**src/rtl/idma_mp_cpl_join.sv**
```systemverilog
// idma_mp_cpl_join: joins per-back-end responses of the multi-port iDMA into
// one in-order upstream response per issued request.
// Optional build macro: IDMA_MP_CPL_JOIN_OUT_REG_EN adds a spill register on
// the upstream response port (one extra cycle of latency, full throughput).
`default_nettype none

module idma_mp_cpl_join #(
    parameter int unsigned NumBEs         = 1,
    parameter int unsigned MaxOutstanding = 4,
    parameter type         idma_rsp_t     = logic
) (
    input  logic                                 clk_i,
    input  logic                                 rst_ni,
    input  logic                                 issue_valid_i,
    output logic                                 issue_ready_o,
    input  logic [NumBEs-1:0]                    issue_mask_i,
    input  idma_rsp_t [NumBEs-1:0]               idma_rsp_i,
    input  logic [NumBEs-1:0]                    idma_rsp_valid_i,
    output logic [NumBEs-1:0]                    idma_rsp_ready_o,
    output idma_rsp_t                            idma_rsp_o,
    output logic                                 idma_rsp_valid_o,
    input  logic                                 idma_rsp_ready_i,
    output logic [$clog2(MaxOutstanding+1)-1:0]  outstanding_o
);

    localparam int unsigned PtrW = (MaxOutstanding > 1) ? $clog2(MaxOutstanding) : 1;
    localparam int unsigned CntW = $clog2(MaxOutstanding + 1);
    localparam logic [PtrW-1:0] PtrLast = PtrW'(MaxOutstanding - 1);
    localparam logic [CntW-1:0] CntFull = CntW'(MaxOutstanding);

    // Pointer increment with explicit wrap so non-power-of-two depths work.
    function automatic logic [PtrW-1:0] ptr_inc(input logic [PtrW-1:0] p);
        return (p == PtrLast) ? '0 : p + PtrW'(1);
    endfunction

    logic [NumBEs-1:0] mask_mem_q [MaxOutstanding];
    logic [PtrW-1:0]   mask_wr_q;
    logic [PtrW-1:0]   mask_rd_q;
    logic [CntW-1:0]   mask_cnt_q;
    logic              mask_push;
    logic              mask_empty;
    logic [NumBEs-1:0] head_mask;

    idma_rsp_t [NumBEs-1:0] rsp_head;
    logic [NumBEs-1:0]      rsp_empty;
    logic [NumBEs-1:0]      rsp_push;
    logic [NumBEs-1:0]      rsp_pop;

    logic      join_valid;
    logic      join_ready;
    logic      join_pop;
    idma_rsp_t join_data;

    assign issue_ready_o = (mask_cnt_q != CntFull);
    assign mask_push     = issue_valid_i && issue_ready_o;
    assign mask_empty    = (mask_cnt_q == '0);
    assign head_mask     = mask_mem_q[mask_rd_q];
    assign join_pop      = join_valid && join_ready;
    assign rsp_pop       = join_pop ? head_mask : '0;

    // Mask FIFO storage; contents are don't-care while the FIFO is empty.
    always_ff @(posedge clk_i) begin
        if (mask_push) begin
            mask_mem_q[mask_wr_q] <= issue_mask_i;
        end
    end

    // Mask FIFO pointers and fill level.
    always_ff @(posedge clk_i) begin
        if (!rst_ni) begin
            mask_wr_q  <= '0;
            mask_rd_q  <= '0;
            mask_cnt_q <= '0;
        end else begin
            if (mask_push) mask_wr_q <= ptr_inc(mask_wr_q);
            if (join_pop)  mask_rd_q <= ptr_inc(mask_rd_q);
            case ({mask_push, join_pop})
                2'b10:   mask_cnt_q <= mask_cnt_q + CntW'(1);
                2'b01:   mask_cnt_q <= mask_cnt_q - CntW'(1);
                default: mask_cnt_q <= mask_cnt_q;
            endcase
        end
    end

    for (genvar g = 0; g < NumBEs; g++) begin : gen_be
        idma_rsp_t       mem_q [MaxOutstanding];
        logic [PtrW-1:0] wr_q;
        logic [PtrW-1:0] rd_q;
        logic [CntW-1:0] cnt_q;

        assign idma_rsp_ready_o[g] = (cnt_q != CntFull);
        assign rsp_push[g]         = idma_rsp_valid_i[g] && idma_rsp_ready_o[g];
        assign rsp_empty[g]        = (cnt_q == '0);
        assign rsp_head[g]         = mem_q[rd_q];

        // Per-back-end response storage.
        always_ff @(posedge clk_i) begin
            if (rsp_push[g]) begin
                mem_q[wr_q] <= idma_rsp_i[g];
            end
        end

        // Per-back-end response FIFO pointers and fill level.
        always_ff @(posedge clk_i) begin
            if (!rst_ni) begin
                wr_q  <= '0;
                rd_q  <= '0;
                cnt_q <= '0;
            end else begin
                if (rsp_push[g]) wr_q <= ptr_inc(wr_q);
                if (rsp_pop[g])  rd_q <= ptr_inc(rd_q);
                case ({rsp_push[g], rsp_pop[g]})
                    2'b10:   cnt_q <= cnt_q + CntW'(1);
                    2'b01:   cnt_q <= cnt_q - CntW'(1);
                    default: cnt_q <= cnt_q;
                endcase
            end
        end
    end

    // Head completes when every participating back-end has a buffered response.
    always_comb begin
        logic all_present;
        all_present = 1'b1;
        join_data   = '0;
        for (int unsigned i = 0; i < NumBEs; i++) begin
            if (head_mask[i] && rsp_empty[i]) all_present = 1'b0;
        end
        join_valid = !mask_empty && all_present;
        if (join_valid) begin
            for (int unsigned i = 0; i < NumBEs; i++) begin
                if (head_mask[i]) join_data = idma_rsp_t'(join_data | rsp_head[i]);
            end
        end
    end

`ifdef IDMA_MP_CPL_JOIN_OUT_REG_EN
    logic      a_full_q;
    logic      b_full_q;
    logic      a_full_d;
    logic      b_full_d;
    logic      a_fill;
    logic      a_drain;
    logic      b_fill;
    logic      b_drain;
    logic      out_valid_q;
    idma_rsp_t a_data_q;
    idma_rsp_t b_data_q;
    logic [CntW-1:0] out_cnt_q;
    logic      out_retire;

    assign join_ready = !a_full_q || !b_full_q;
    assign a_fill     = join_valid && join_ready;
    assign a_drain    = a_full_q && !b_full_q;
    assign b_fill     = a_drain && !idma_rsp_ready_i;
    assign b_drain    = b_full_q && idma_rsp_ready_i;
    assign a_full_d   = a_fill || (a_full_q && !a_drain);
    assign b_full_d   = b_fill || (b_full_q && !b_drain);

    assign idma_rsp_valid_o = out_valid_q;
    assign idma_rsp_o       = b_full_q ? b_data_q : a_data_q;
    assign out_retire       = idma_rsp_valid_o && idma_rsp_ready_i;
    assign outstanding_o    = out_cnt_q;

    // Spill register: slot b holds the older entry while upstream stalls.
    always_ff @(posedge clk_i) begin
        if (!rst_ni) begin
            a_full_q    <= 1'b0;
            b_full_q    <= 1'b0;
            out_valid_q <= 1'b0;
            a_data_q    <= '0;
            b_data_q    <= '0;
        end else begin
            a_full_q    <= a_full_d;
            b_full_q    <= b_full_d;
            out_valid_q <= a_full_d || b_full_d;
            if (a_fill) a_data_q <= join_data;
            if (b_fill) b_data_q <= a_data_q;
        end
    end

    // Requests stay counted until they leave the spill register.
    always_ff @(posedge clk_i) begin
        if (!rst_ni) begin
            out_cnt_q <= '0;
        end else begin
            case ({mask_push, out_retire})
                2'b10:   out_cnt_q <= out_cnt_q + CntW'(1);
                2'b01:   out_cnt_q <= out_cnt_q - CntW'(1);
                default: out_cnt_q <= out_cnt_q;
            endcase
        end
    end
`else
    assign join_ready       = idma_rsp_ready_i;
    assign idma_rsp_valid_o = join_valid;
    assign idma_rsp_o       = join_data;
    assign outstanding_o    = mask_cnt_q;
`endif

`ifndef SYNTHESIS
    // Issue while the mask FIFO is full is illegal.
    a_issue_full : assert property (@(posedge clk_i) disable iff (!rst_ni)
        issue_valid_i |-> issue_ready_o)
        else $error("idma_mp_cpl_join: issue while full");

    for (genvar g = 0; g < NumBEs; g++) begin : gen_chk
        logic [CntW-1:0] pend_q;

        // Requests naming this back-end minus responses already received from it.
        always_ff @(posedge clk_i) begin
            if (!rst_ni) begin
                pend_q <= '0;
            end else begin
                pend_q <= pend_q + CntW'(mask_push && issue_mask_i[g]) - CntW'(rsp_push[g]);
            end
        end

        // A response needs an unretired request that includes this back-end.
        a_rsp_orphan : assert property (@(posedge clk_i) disable iff (!rst_ni)
            rsp_push[g] |-> (pend_q != '0))
            else $error("idma_mp_cpl_join: unexpected response from back-end %0d", g);
    end
`endif

endmodule

`default_nettype wire

```
**config.mk**
```make
export PLATFORM = ihp-sg13g2
export DESIGN_NAME = idma_mp_cpl_join
export DESIGN_NICKNAME = d
export VERILOG_FILES = /design/src/rtl/idma_mp_cpl_join.sv
export SDC_FILE = /design/constraint.sdc
export NUM_CORES = 1
export LEC_CHECK = 0
export BUFFER_PORTS_ARGS = -buffer_cell sg13g2_buf_2
export CAP_MARGIN = 20
export CORE_UTILIZATION = 40
export CTS_CLUSTER_DIAMETER = 30
export DETAILED_ROUTE_END_ITERATION = 10
export SLEW_MARGIN = 15
export SYNTH_ARGS = -nofsm -noshare
export SYNTH_HDL_FRONTEND = slang
export SYNTH_SLANG_ARGS = --single-unit
```
**constraint.sdc**
```tcl
create_clock -name clk_i -period 3.45 [get_ports clk_i]
set_input_delay 0.5175 -clock clk_i [delete_from_list [all_inputs] [get_ports clk_i]]
set_output_delay 0.5175 -clock clk_i [all_outputs]
set_load 0.01 [all_outputs]
```
==> results.yml, run 1 <==
die:
  coreArea_mm2: 0.005806
  taps: 0
  die_y_um: 112.2
  die_area_mm2: 0.01260
  die_w_um: 112.2
  row_count: 20
  start_util: 0.4109
  io_pins: 14
layout:
  fin_nets: 182
  n_fill_cell: 350
  syn2layout_area_growth_pct: 16.27
  diodes: 0
  drive_gt1_frac: 0.1143
critical_path:
  reg2reg_setup_slack_ps: 2070
  start_kind: "flip-flop"
  arrival_ps: 1110
  end_kind: "output pin"
  crit_type: "flip-flop to output pin"
  crit_fanout: 6
  r2r-end: "gen_be[0].cnt_q[1]$_SDFFE_PN0P_"
  reg2reg_depth: 5
  worstPathRequired_ps: 2930
drt:
  antenna_left: 0
  metal4_length_um: 47
  via_count: 917
  viasPerCell: 5.240
  drcViolationCount: 0
  wl_um: 3318
  wl_metal3_um: 1334
  firstDrtPassIters: 4
  wl_metal2_um: 1936
  drt_iter0_drc: 32
  wl_per_cell_um: 18.96
grt:
  grt_max_degree: 9
  grt_usage: 0.04157
  antenna_found_initial: 0
  grt_overflow_total: 0
  grt_pass1_wl_um: 5616
  grt_pass1_vias: 931
timing:
  slew_headroom: 0.8358
  maxSlewViolCount: 0
  setup_viol: 0
  hold_viol_final: 0
  finalClockSkew_ps: 4.915
  tns_ps: 0
  rsz0062_at_grt: "no"
  drv_fanout: 0
  fin_crit_sh: 0.4722
  worst_pin_slew_ps: 411.6
  fmax_ghz: 0.6139
  period_minus_slack_ps: 1629
placement:
  place_hpwl_um: 2550
  gp_congestion: 0.4459
  port_buffers: 13
power_and_ir_drop:
  p_leak_nw: 198.7
  power_mw: 0.8328
  ir_drop_mv: 1.442
  pwr_density_cell_mw_per_mm2: 300.2
synthesis:
  synth_area_per_cell_um2: 18.50
  yosysSeqAreaShare: 0.5338
  ys_top_cells_by_area: "dfrbpq_1 (53%), mux2_1 (6.8%), xnor2_1 (6.1%)"
  synth_comb_area_leader: "simple AND/OR/NAND/NOR gates"
  ys_top_cells_by_count: "dfrbpq_1 (26), nor2_1 (19), inv_1 (10), xnor2_1 (10), mux2_1 (9)"
  synth_top_area_frac: 0.5338
  ys_ff_latch: 26
  yosysTopAreaCell: "dfrbpq_1"
  synth_area_mm2: 0.002386
  yosysMostFrequentCell: "dfrbpq_1"
  synth_cell_types: 28
  synthMuxAreaShare: 0.1004
  synth_compound_area_frac: 0.04485
  synthCells: 129
  yosys.area_share.xor_xnor: 0.07909
  synth-simple-area-share: 0.2091
  ys.flop_type: "dfrbpq_1"
  yosys_warnings: 1
run:
  drv_cap: 0
clocking:
  cts_setup_buffers: 0
  cts_max_path_buffers: 2
  cts-root-buf: "buf_4"
  cts.clk_slew.worst_paths_ps: 50
  h-tree-depth: 2
  cts.sink_count: 26
  insertion_delay_ps: 190
  numCtsBuffers: 5
  ctsResizeCount: 0
  cts_tree: "done"
  cts_hold_buffers: 0
status:
  status: "finished clean"
hold_path:
  hp-start: "gen_be[0].rd_q[1]$_SDFFE_PN0P_"
  worstHoldPathType: "flip-flop to flip-flop"
  min_path_cells: 2
## layer usage
layer,global-route usage,part of all wire
Metal2,0.1091,0.58
Metal3,0.06295,0.40
Metal4,0,0.014
Metal5,0,0
## cells in the final DEF, fill, tap and decap left out, types with 3 or more instances in the layout
cell / n
a21oi_1: 8
buf_1: 3
buf_2: 13
buf_4: 5
dfrbpq_1: 26
inv_1: 12
mux2_1: 9
nand2_1: 8
nand2b_1: 3
nand3_1: 5
nor2_1: 19
nor2b_1: 3
nor3_1: 3
or3_1: 3
tiehi: 26
xnor2_1: 10
xor2_1: 3
## worst max-delay path, cell delays in order, from the launching register on
cell	delay [ps]
dfrbpq_1	200
mux4_1	300
a22oi_1	180
and3_1	160
buf_2	80
## area by class of cell
cell class                 instances  area, um^2  area share
multi-input combinational         90        1034      0.3728
inverter                          10       54.43     0.01962
tie                               26       188.7     0.06802
clock inverter                     2       10.89    0.003924
clock buffer                       5       72.58     0.02616
timing repair buffer              16       139.7     0.05036
sequential                        26        1274      0.4591
## metrics by stage
stage | hold slack, ps | worst slack [ps] | cells | utilization | area (um^2)
floorplan | 293.3 | 2138 | 154 | - | 2567
global placement | 307.2 | 2027 | 168 | 0.4634 | 2691
detailed placement | 314.5 | 1984 | 168 | 0.4634 | 2691
CTS | 327.8 | 1791 | 175 | 0.4778 | 2774
global route | 344.6 | 1723 | 175 | 0.4778 | 2774
finish | 321.8 | 1821 | 175 | 0.4778 | 2774
## kinds of logic after synthesis
kind of cell	after synthesis
and+or+nand+nor	55
DFF	26
xor gates and xnor gates	13
buffers and inverters	12
AOI/OAI and AO/OA	11
muxes	11
other	1
## worst max-delay path by stage
stage | end | slack, ps | cells after the start | startpoint
final | idma_rsp_o | 1820 | 4 | flip-flop
after global routing | idma_rsp_o | 1720 | 4 | flip-flop
after CTS | idma_rsp_o | 1790 | 4 | flip-flop
after detailed placement | gen_be[0].cnt_q[1]$_SDFFE_PN0P_ | 1980 | 5 | idma_rsp_ready_i
after global placement | idma_rsp_o | 2030 | 4 | flip-flop
after floorplan | idma_rsp_o | 2140 | 3 | flip-flop
## where the power goes
part | internal (mW) | switching (mW)
logic | 0.0919 | 0.0808
registers | 0.501 | 0.0382
clock network | 0.0554 | 0.0652
total | 0.648 | 0.184
(Power assumes the default switching activity.)
==> run 2: changes to the inputs <==
==> constraint.sdc (replaced) <==
create_clock -name clk_i -period 1.49 [get_ports clk_i]
set_input_delay 0.2235 -clock clk_i [delete_from_list [all_inputs] [get_ports clk_i]]
set_output_delay 0.2235 -clock clk_i [all_outputs]
set_load 0.01 [all_outputs]
==> run 2 against run 1 <==
  * Sequential share of layout area is 0.12 points lower
  * Largest cell class unchanged
  * First-iteration DRC count increased by 100%
  * Cell count increased by 0.57%
  * Critical path type unchanged
  * Power increased by 130%
  * Sequential power is 130% higher
==> results.yml, run 2 (synthesized netlist as in run 1, its figures left out) <==
layout:
  n_fill_cell: 343
  drive_gt1_frac: 0.1136
  fin_area_mm2: 0.002781
  diodes: 0
  layout_common_cells: "dfrbpq_1 (26), tiehi (26), nor2_1 (19), buf_2 (13), inv_1 (12)"
  fin_nets: 183
  syn2layout_area_growth_pct: 16.58
  fin_util: 0.4791
drt:
  viasPerCell: 5.403
  wl_metal2_um: 2113
  drcViolationCount: 0
  drt_iter0_drc: 64
  wl_metal3_um: 1376
  wl_per_cell_um: 20.22
  wl_um: 3559
  via_count: 951
  metal4_length_um: 70
  firstDrtPassIters: 4
  antenna_left: 0
timing:
  drv_fanout: 0
  setup_viol: 0
  hold_viol_final: 0
  fmax_ghz: 0.7287
  tns_ps: 0
  worst_pin_slew_ps: 342.8
  maxSlewViolCount: 0
  period_minus_slack_ps: 1372
  finalClockSkew_ps: 5.739
  rsz0062_at_grt: "no"
  slew_headroom: 0.8633
  fin_crit_sh: 0.9210
critical_path:
  crit_type: "flip-flop to output pin"
  worstPathRequired_ps: 1270
  reg2reg_setup_slack_ps: 190
  crit_fanout: 6
  crit_buf_inv: 1
  end_kind: "output pin"
  arrival_ps: 1150
  cp_cell_sequence: "mux4_1 -> a22oi_1 -> and3_1 -> buf_2"
  cp_top_family: "multiplexers"
  critPathSlowestCell: "mux4_1"
  slowest_delay_ps: 310
  start_kind: "flip-flop"
clocking:
  insertion_delay_ps: 200
  cts_setup_buffers: 0
  numCtsBuffers: 5
  cts_hold_buffers: 0
  cts-root-buf: "buf_4"
  cts.clk_slew.worst_paths_ps: 50
  cts_max_path_buffers: 2
  cts.sink_count: 26
  cts_tree: "done"
  ctsResizeCount: 0
  h-tree-depth: 2
grt:
  grt_max_degree: 9
  grt_pass1_wl_um: 5911
  grt_usage: 0.04448
  grt_overflow_total: 0
  antenna_found_initial: 0
  grt_pass1_vias: 966
status:
  status: "finished clean"
placement:
  port_buffers: 13
  postPlaceCellArea_mm2: 0.002698
  place_hpwl_um: 2783
  gp_congestion: 0.4459
run:
  drv_cap: 0
die:
  start_util: 0.4109
  io_pins: 14
  taps: 0
  die_y_um: 112.2
  coreArea_mm2: 0.005806
  die_w_um: 112.2
  row_count: 20
  die_area_mm2: 0.01260
power_and_ir_drop:
  pwr_density_cell_mw_per_mm2: 694.1
  p_leak_nw: 199.2
  ir_drop_mv: 3.568
hold_path:
  worstHoldPathType: "input port to flip-flop"
[run 2: path summary, 6_finish.rpt]
kind,from,end,cells past startpoint
min reg2reg,gen_be[0].rd_q[1]$_SDFFE_PN0P_,flip-flop,2
max,flip-flop,idma_rsp_o,4
min,rst_ni,gen_be[0].cnt_q[1]$_SDFFE_PN0P_,3
max reg2reg,flip-flop,gen_be[0].cnt_q[1]$_SDFFE_PN0P_,5
[run 2: stage by stage]
step                cells  total power [mW]  hold slack [ps]  worst slack [ps]
floorplan             154             1.538            293.3             345.5
global placement      169             1.653            310.4             285.2
detailed placement    169             1.670            311.8             226.9
CTS                   176             1.953            216.7             82.86
global route          176             2.045            219.5             14.36
finish                176             1.931            227.8             117.8
[run 2: tightest hold or removal path, cell delays in order]
cell	delay [ps]
buf_2	70
nand4_1	50
nand2b_1	50
[run 2: layer usage]
| metal | vias up | share of wire | GRT usage |
|---|---|---|---|
| Metal4 | 0 | 0.020 | 0 |
| Metal2 | 408 | 0.59 | 0.1303 |
| Metal5 | - | 0 | 0 |
| Metal1 | 529 | - | - |
| Metal3 | 14 | 0.39 | 0.05715 |
[run 2: power breakdown]
group | internal, mW | total [mW] | switching [mW]
combinational | 0.214 | 0.408 | 0.194
sequential | 1.16 | 1.25 | 0.0844
clock | 0.128 | 0.277 | 0.149
[run 2: final cells by class]
class / count / area [um^2] / area share
multi-input combinational: 90 / 1034 / 0.3718
inverter: 10 / 54.43 / 0.01957
sequential: 26 / 1274 / 0.4579
clock inverter: 2 / 10.89 / 0.003914
clock buffer: 5 / 72.58 / 0.02609
tie: 26 / 188.7 / 0.06784
timing repair buffer: 17 / 147.0 / 0.05284
==> run 3: changes to the inputs <==
--- a/config.mk
+++ b/config.mk
@@ -5,11 +5,13 @@
 export SDC_FILE = /design/constraint.sdc
 export NUM_CORES = 1
 export LEC_CHECK = 0
+export ABC_AREA = 1
 export BUFFER_PORTS_ARGS = -buffer_cell sg13g2_buf_2
 export CAP_MARGIN = 20
 export CORE_UTILIZATION = 40
 export CTS_CLUSTER_DIAMETER = 30
 export DETAILED_ROUTE_END_ITERATION = 10
+export HOLD_SLACK_MARGIN = 0.05
 export SLEW_MARGIN = 15
 export SYNTH_ARGS = -nofsm -noshare
 export SYNTH_HDL_FRONTEND = slang
==> run 3 against run 2 <==
  * Power down 0.69%
  * Count of clock-buffer cells in the layout unchanged
  * Cell count up 20%
  * Combinational power up 4.9%
  * Via count up 11%
  * Fmax up 13%
  * Synthesized cell count up 29%
  * Flip-flop and latch count unchanged
  * Sequential power down 3%
  * Critical path type unchanged
  * Highest routed layer unchanged
==> results.yml, run 3 <==
run:
  drv_cap: 0
critical_path:
  cp-startpoint: "gen_be[0].cnt_q[0]$_SDFFE_PN0P_"
  end_kind: "output pin"
  cp_cell_sequence: "nor2_2 -> nand2_2 -> inv_1 -> nand3_1 -> nand2_1 -> inv_1 -> buf_2"
  reg2reg_setup_slack_ps: 350
  crit_end: "idma_rsp_valid_o"
  slowest_delay_ps: 210
  worstPathRequired_ps: 1270
  crit_fanout: 4
  reg2reg_depth: 8
  crit_type: "flip-flop to output pin"
  arrival_ps: 990
  critPathSlowestCell: "dfrbpq_1"
  start_kind: "flip-flop"
  cp_common_cell: "inv_1"
synthesis:
  yosysMostFrequentCell: "nand2_1"
  synth_cell_types: 20
  yosysSeqAreaShare: 0.5247
  synth-simple-area-share: 0.3430
  synth_top_area_frac: 0.5247
  ys_ff_latch: 26
  yosys_warnings: 1
  yosysTopAreaCell: "dfrbpq_1"
  ys.flop_type: "dfrbpq_1"
  ys_top_cells_by_area: "dfrbpq_1 (52%), nand2_1 (11%), nand3_1 (5.2%)"
  yosys.area_share.xor_xnor: 0.005979
  synthCells: 167
  synth_comb_area_leader: "simple AND/OR/NAND/NOR gates"
  synth_area_per_cell_um2: 14.54
  ys_top_cells_by_count: "nand2_1 (37), dfrbpq_1 (26), inv_1 (20)"
  synthMuxAreaShare: 0
  synth_compound_area_frac: 0.07100
  synth_area_mm2: 0.002428
drt:
  drt_iter0_drc: 23
  firstDrtPassIters: 4
  drcViolationCount: 0
  wl_um: 3411
  viasPerCell: 4.967
  wl_per_cell_um: 16.09
  via_count: 1053
  antenna_left: 0
die:
  die_y_um: 112.9
  io_pins: 14
  die_area_mm2: 0.01275
  coreArea_mm2: 0.005842
  start_util: 0.4155
  taps: 0
  die_w_um: 112.9
  row_count: 20
timing:
  slew_headroom: 0.9231
  hold_viol_final: 0
  worst_pin_slew_ps: 192.7
  setup_viol: 0
  period_minus_slack_ps: 1210
  tns_ps: 0
  drv_fanout: 0
  maxSlewViolCount: 0
  fin_crit_sh: 0.8121
  rsz0062_at_grt: "no"
  fmax_ghz: 0.8264
  finalClockSkew_ps: 3.657
  whs_ps: 217.6
clocking:
  cts.clk_slew.worst_paths_ps: 50
  cts_max_path_buffers: 2
  cts_hold_buffers: 0
  cts-root-buf: "buf_4"
  insertion_delay_ps: 200
  numCtsBuffers: 5
  cts.sink_count: 26
  cts_tree: "done"
  cts_setup_buffers: 0
  ctsResizeCount: 0
  h-tree-depth: 2
layout:
  syn2layout_area_growth_pct: 15.77
  final_common_cell: "nand2_1"
  layoutNonFillerInstCount: 212
  drive_gt1_frac: 0.1368
  fin_nets: 219
  n_fill_cell: 369
  diodes: 0
  regArea_mm2: 0.001274
  layout_common_cells: "nand2_1 (37), dfrbpq_1 (26), tiehi (26), inv_1 (22), nor2_1 (16)"
  multiInputGateArea_mm2: 0.001020
grt:
  grt_max_degree: 9
  grt_pass1_wl_um: 5738
  grt_pass1_vias: 1100
  grt_overflow_total: 0
  antenna_found_initial: 0
  grt_usage: 0.04154
placement:
  gp_congestion: 0.4610
  port_buffers: 13
  placedCellCount: 205
  place_hpwl_um: 2729
power_and_ir_drop:
  power_mw: 1.917
  p_leak_nw: 194.8
  pwr_density_cell_mw_per_mm2: 682.2
  ir_drop_mv: 5.481
status:
  status: "finished clean"
hold_path:
  worstHoldPathType: "input port to flip-flop"
run 3: changes by cell type after synthesis, sizes merged, moves of 3 or more:
cell    previous run  this run
nand2              8        42
xnor2             10         1
or3                3         0
nor3               4         9
mux2               9         0
xor2               3         0
inv               10        21
o21ai              1        13
nand2b             3         0
nand3              5        14
nor2b              3         9
run 3: how the worst min path moves through the flow:
stage                                  from                            end  slack, ps  cells past startpoint
3_5_place_dp   gen_be[0].mem_q[0]$_DFFE_PP_   gen_be[0].mem_q[0]$_DFFE_PP_        280                      2
6_report                             rst_ni  outstanding_o[0]$_SDFFE_PN0P_        220                      3
2_1_floorplan  gen_be[0].mem_q[2]$_DFFE_PP_   gen_be[0].mem_q[2]$_DFFE_PP_        270                      2
5_1_grt                              rst_ni  outstanding_o[2]$_SDFFE_PN0P_        210                      3
4_1_cts                              rst_ni  outstanding_o[2]$_SDFFE_PN0P_        210                      3
3_3_place_gp   gen_be[0].mem_q[0]$_DFFE_PP_   gen_be[0].mem_q[0]$_DFFE_PP_        280                      2
run 3: routing by layer:
metal   GRT usage  routed length [um]  part of all wire
Metal2    0.09536                1794              0.53
Metal3    0.07309                1593              0.47
Metal4          0                  23            0.0067
Metal5          0                   0                 0
run 3: area by class of cell:
| cell class | instances | share of cell area |
|---|---|---|
| repair buffers | 14 | 0.04454 |
| inverters | 21 | 0.04261 |
| multi-input cells | 118 | 0.3628 |
| tie cells | 26 | 0.06714 |
| flip-flops and latches | 26 | 0.4532 |
| clock inverters | 2 | 0.003873 |
| clock buffers | 5 | 0.02582 |
run 3: where the power goes:
| part | switching, mW | internal, mW |
|---|---|---|
| Clock | 0.149 | 0.128 |
| Sequential | 0.0666 | 1.15 |
| Combinational | 0.253 | 0.174 |
run 3: cell families after synthesis:
logic type / count (synthesis)
XOR/XNOR: 1
buffers and inverters: 22
AO/OA/AOI/OAI: 19
other: 1
flip-flops: 26
AND/OR/NAND/NOR: 98
run 3: worst max-delay path: cells and delay by family (launching register included):
kind                   cells  cell delay [ps]
flip-flops                 1              210
AND/OR/NAND/NOR            4              360
buffers and inverters      3              210
run 3: metrics by stage:
step	worst slack [ps]	cell area (um^2)	util
floorplan	507.8	2609	-
global placement	368.0	2727	0.4668
detailed placement	356.4	2727	0.4668
CTS	260.2	2811	0.4811
global route	173.6	2811	0.4811
finish	279.9	2811	0.4811
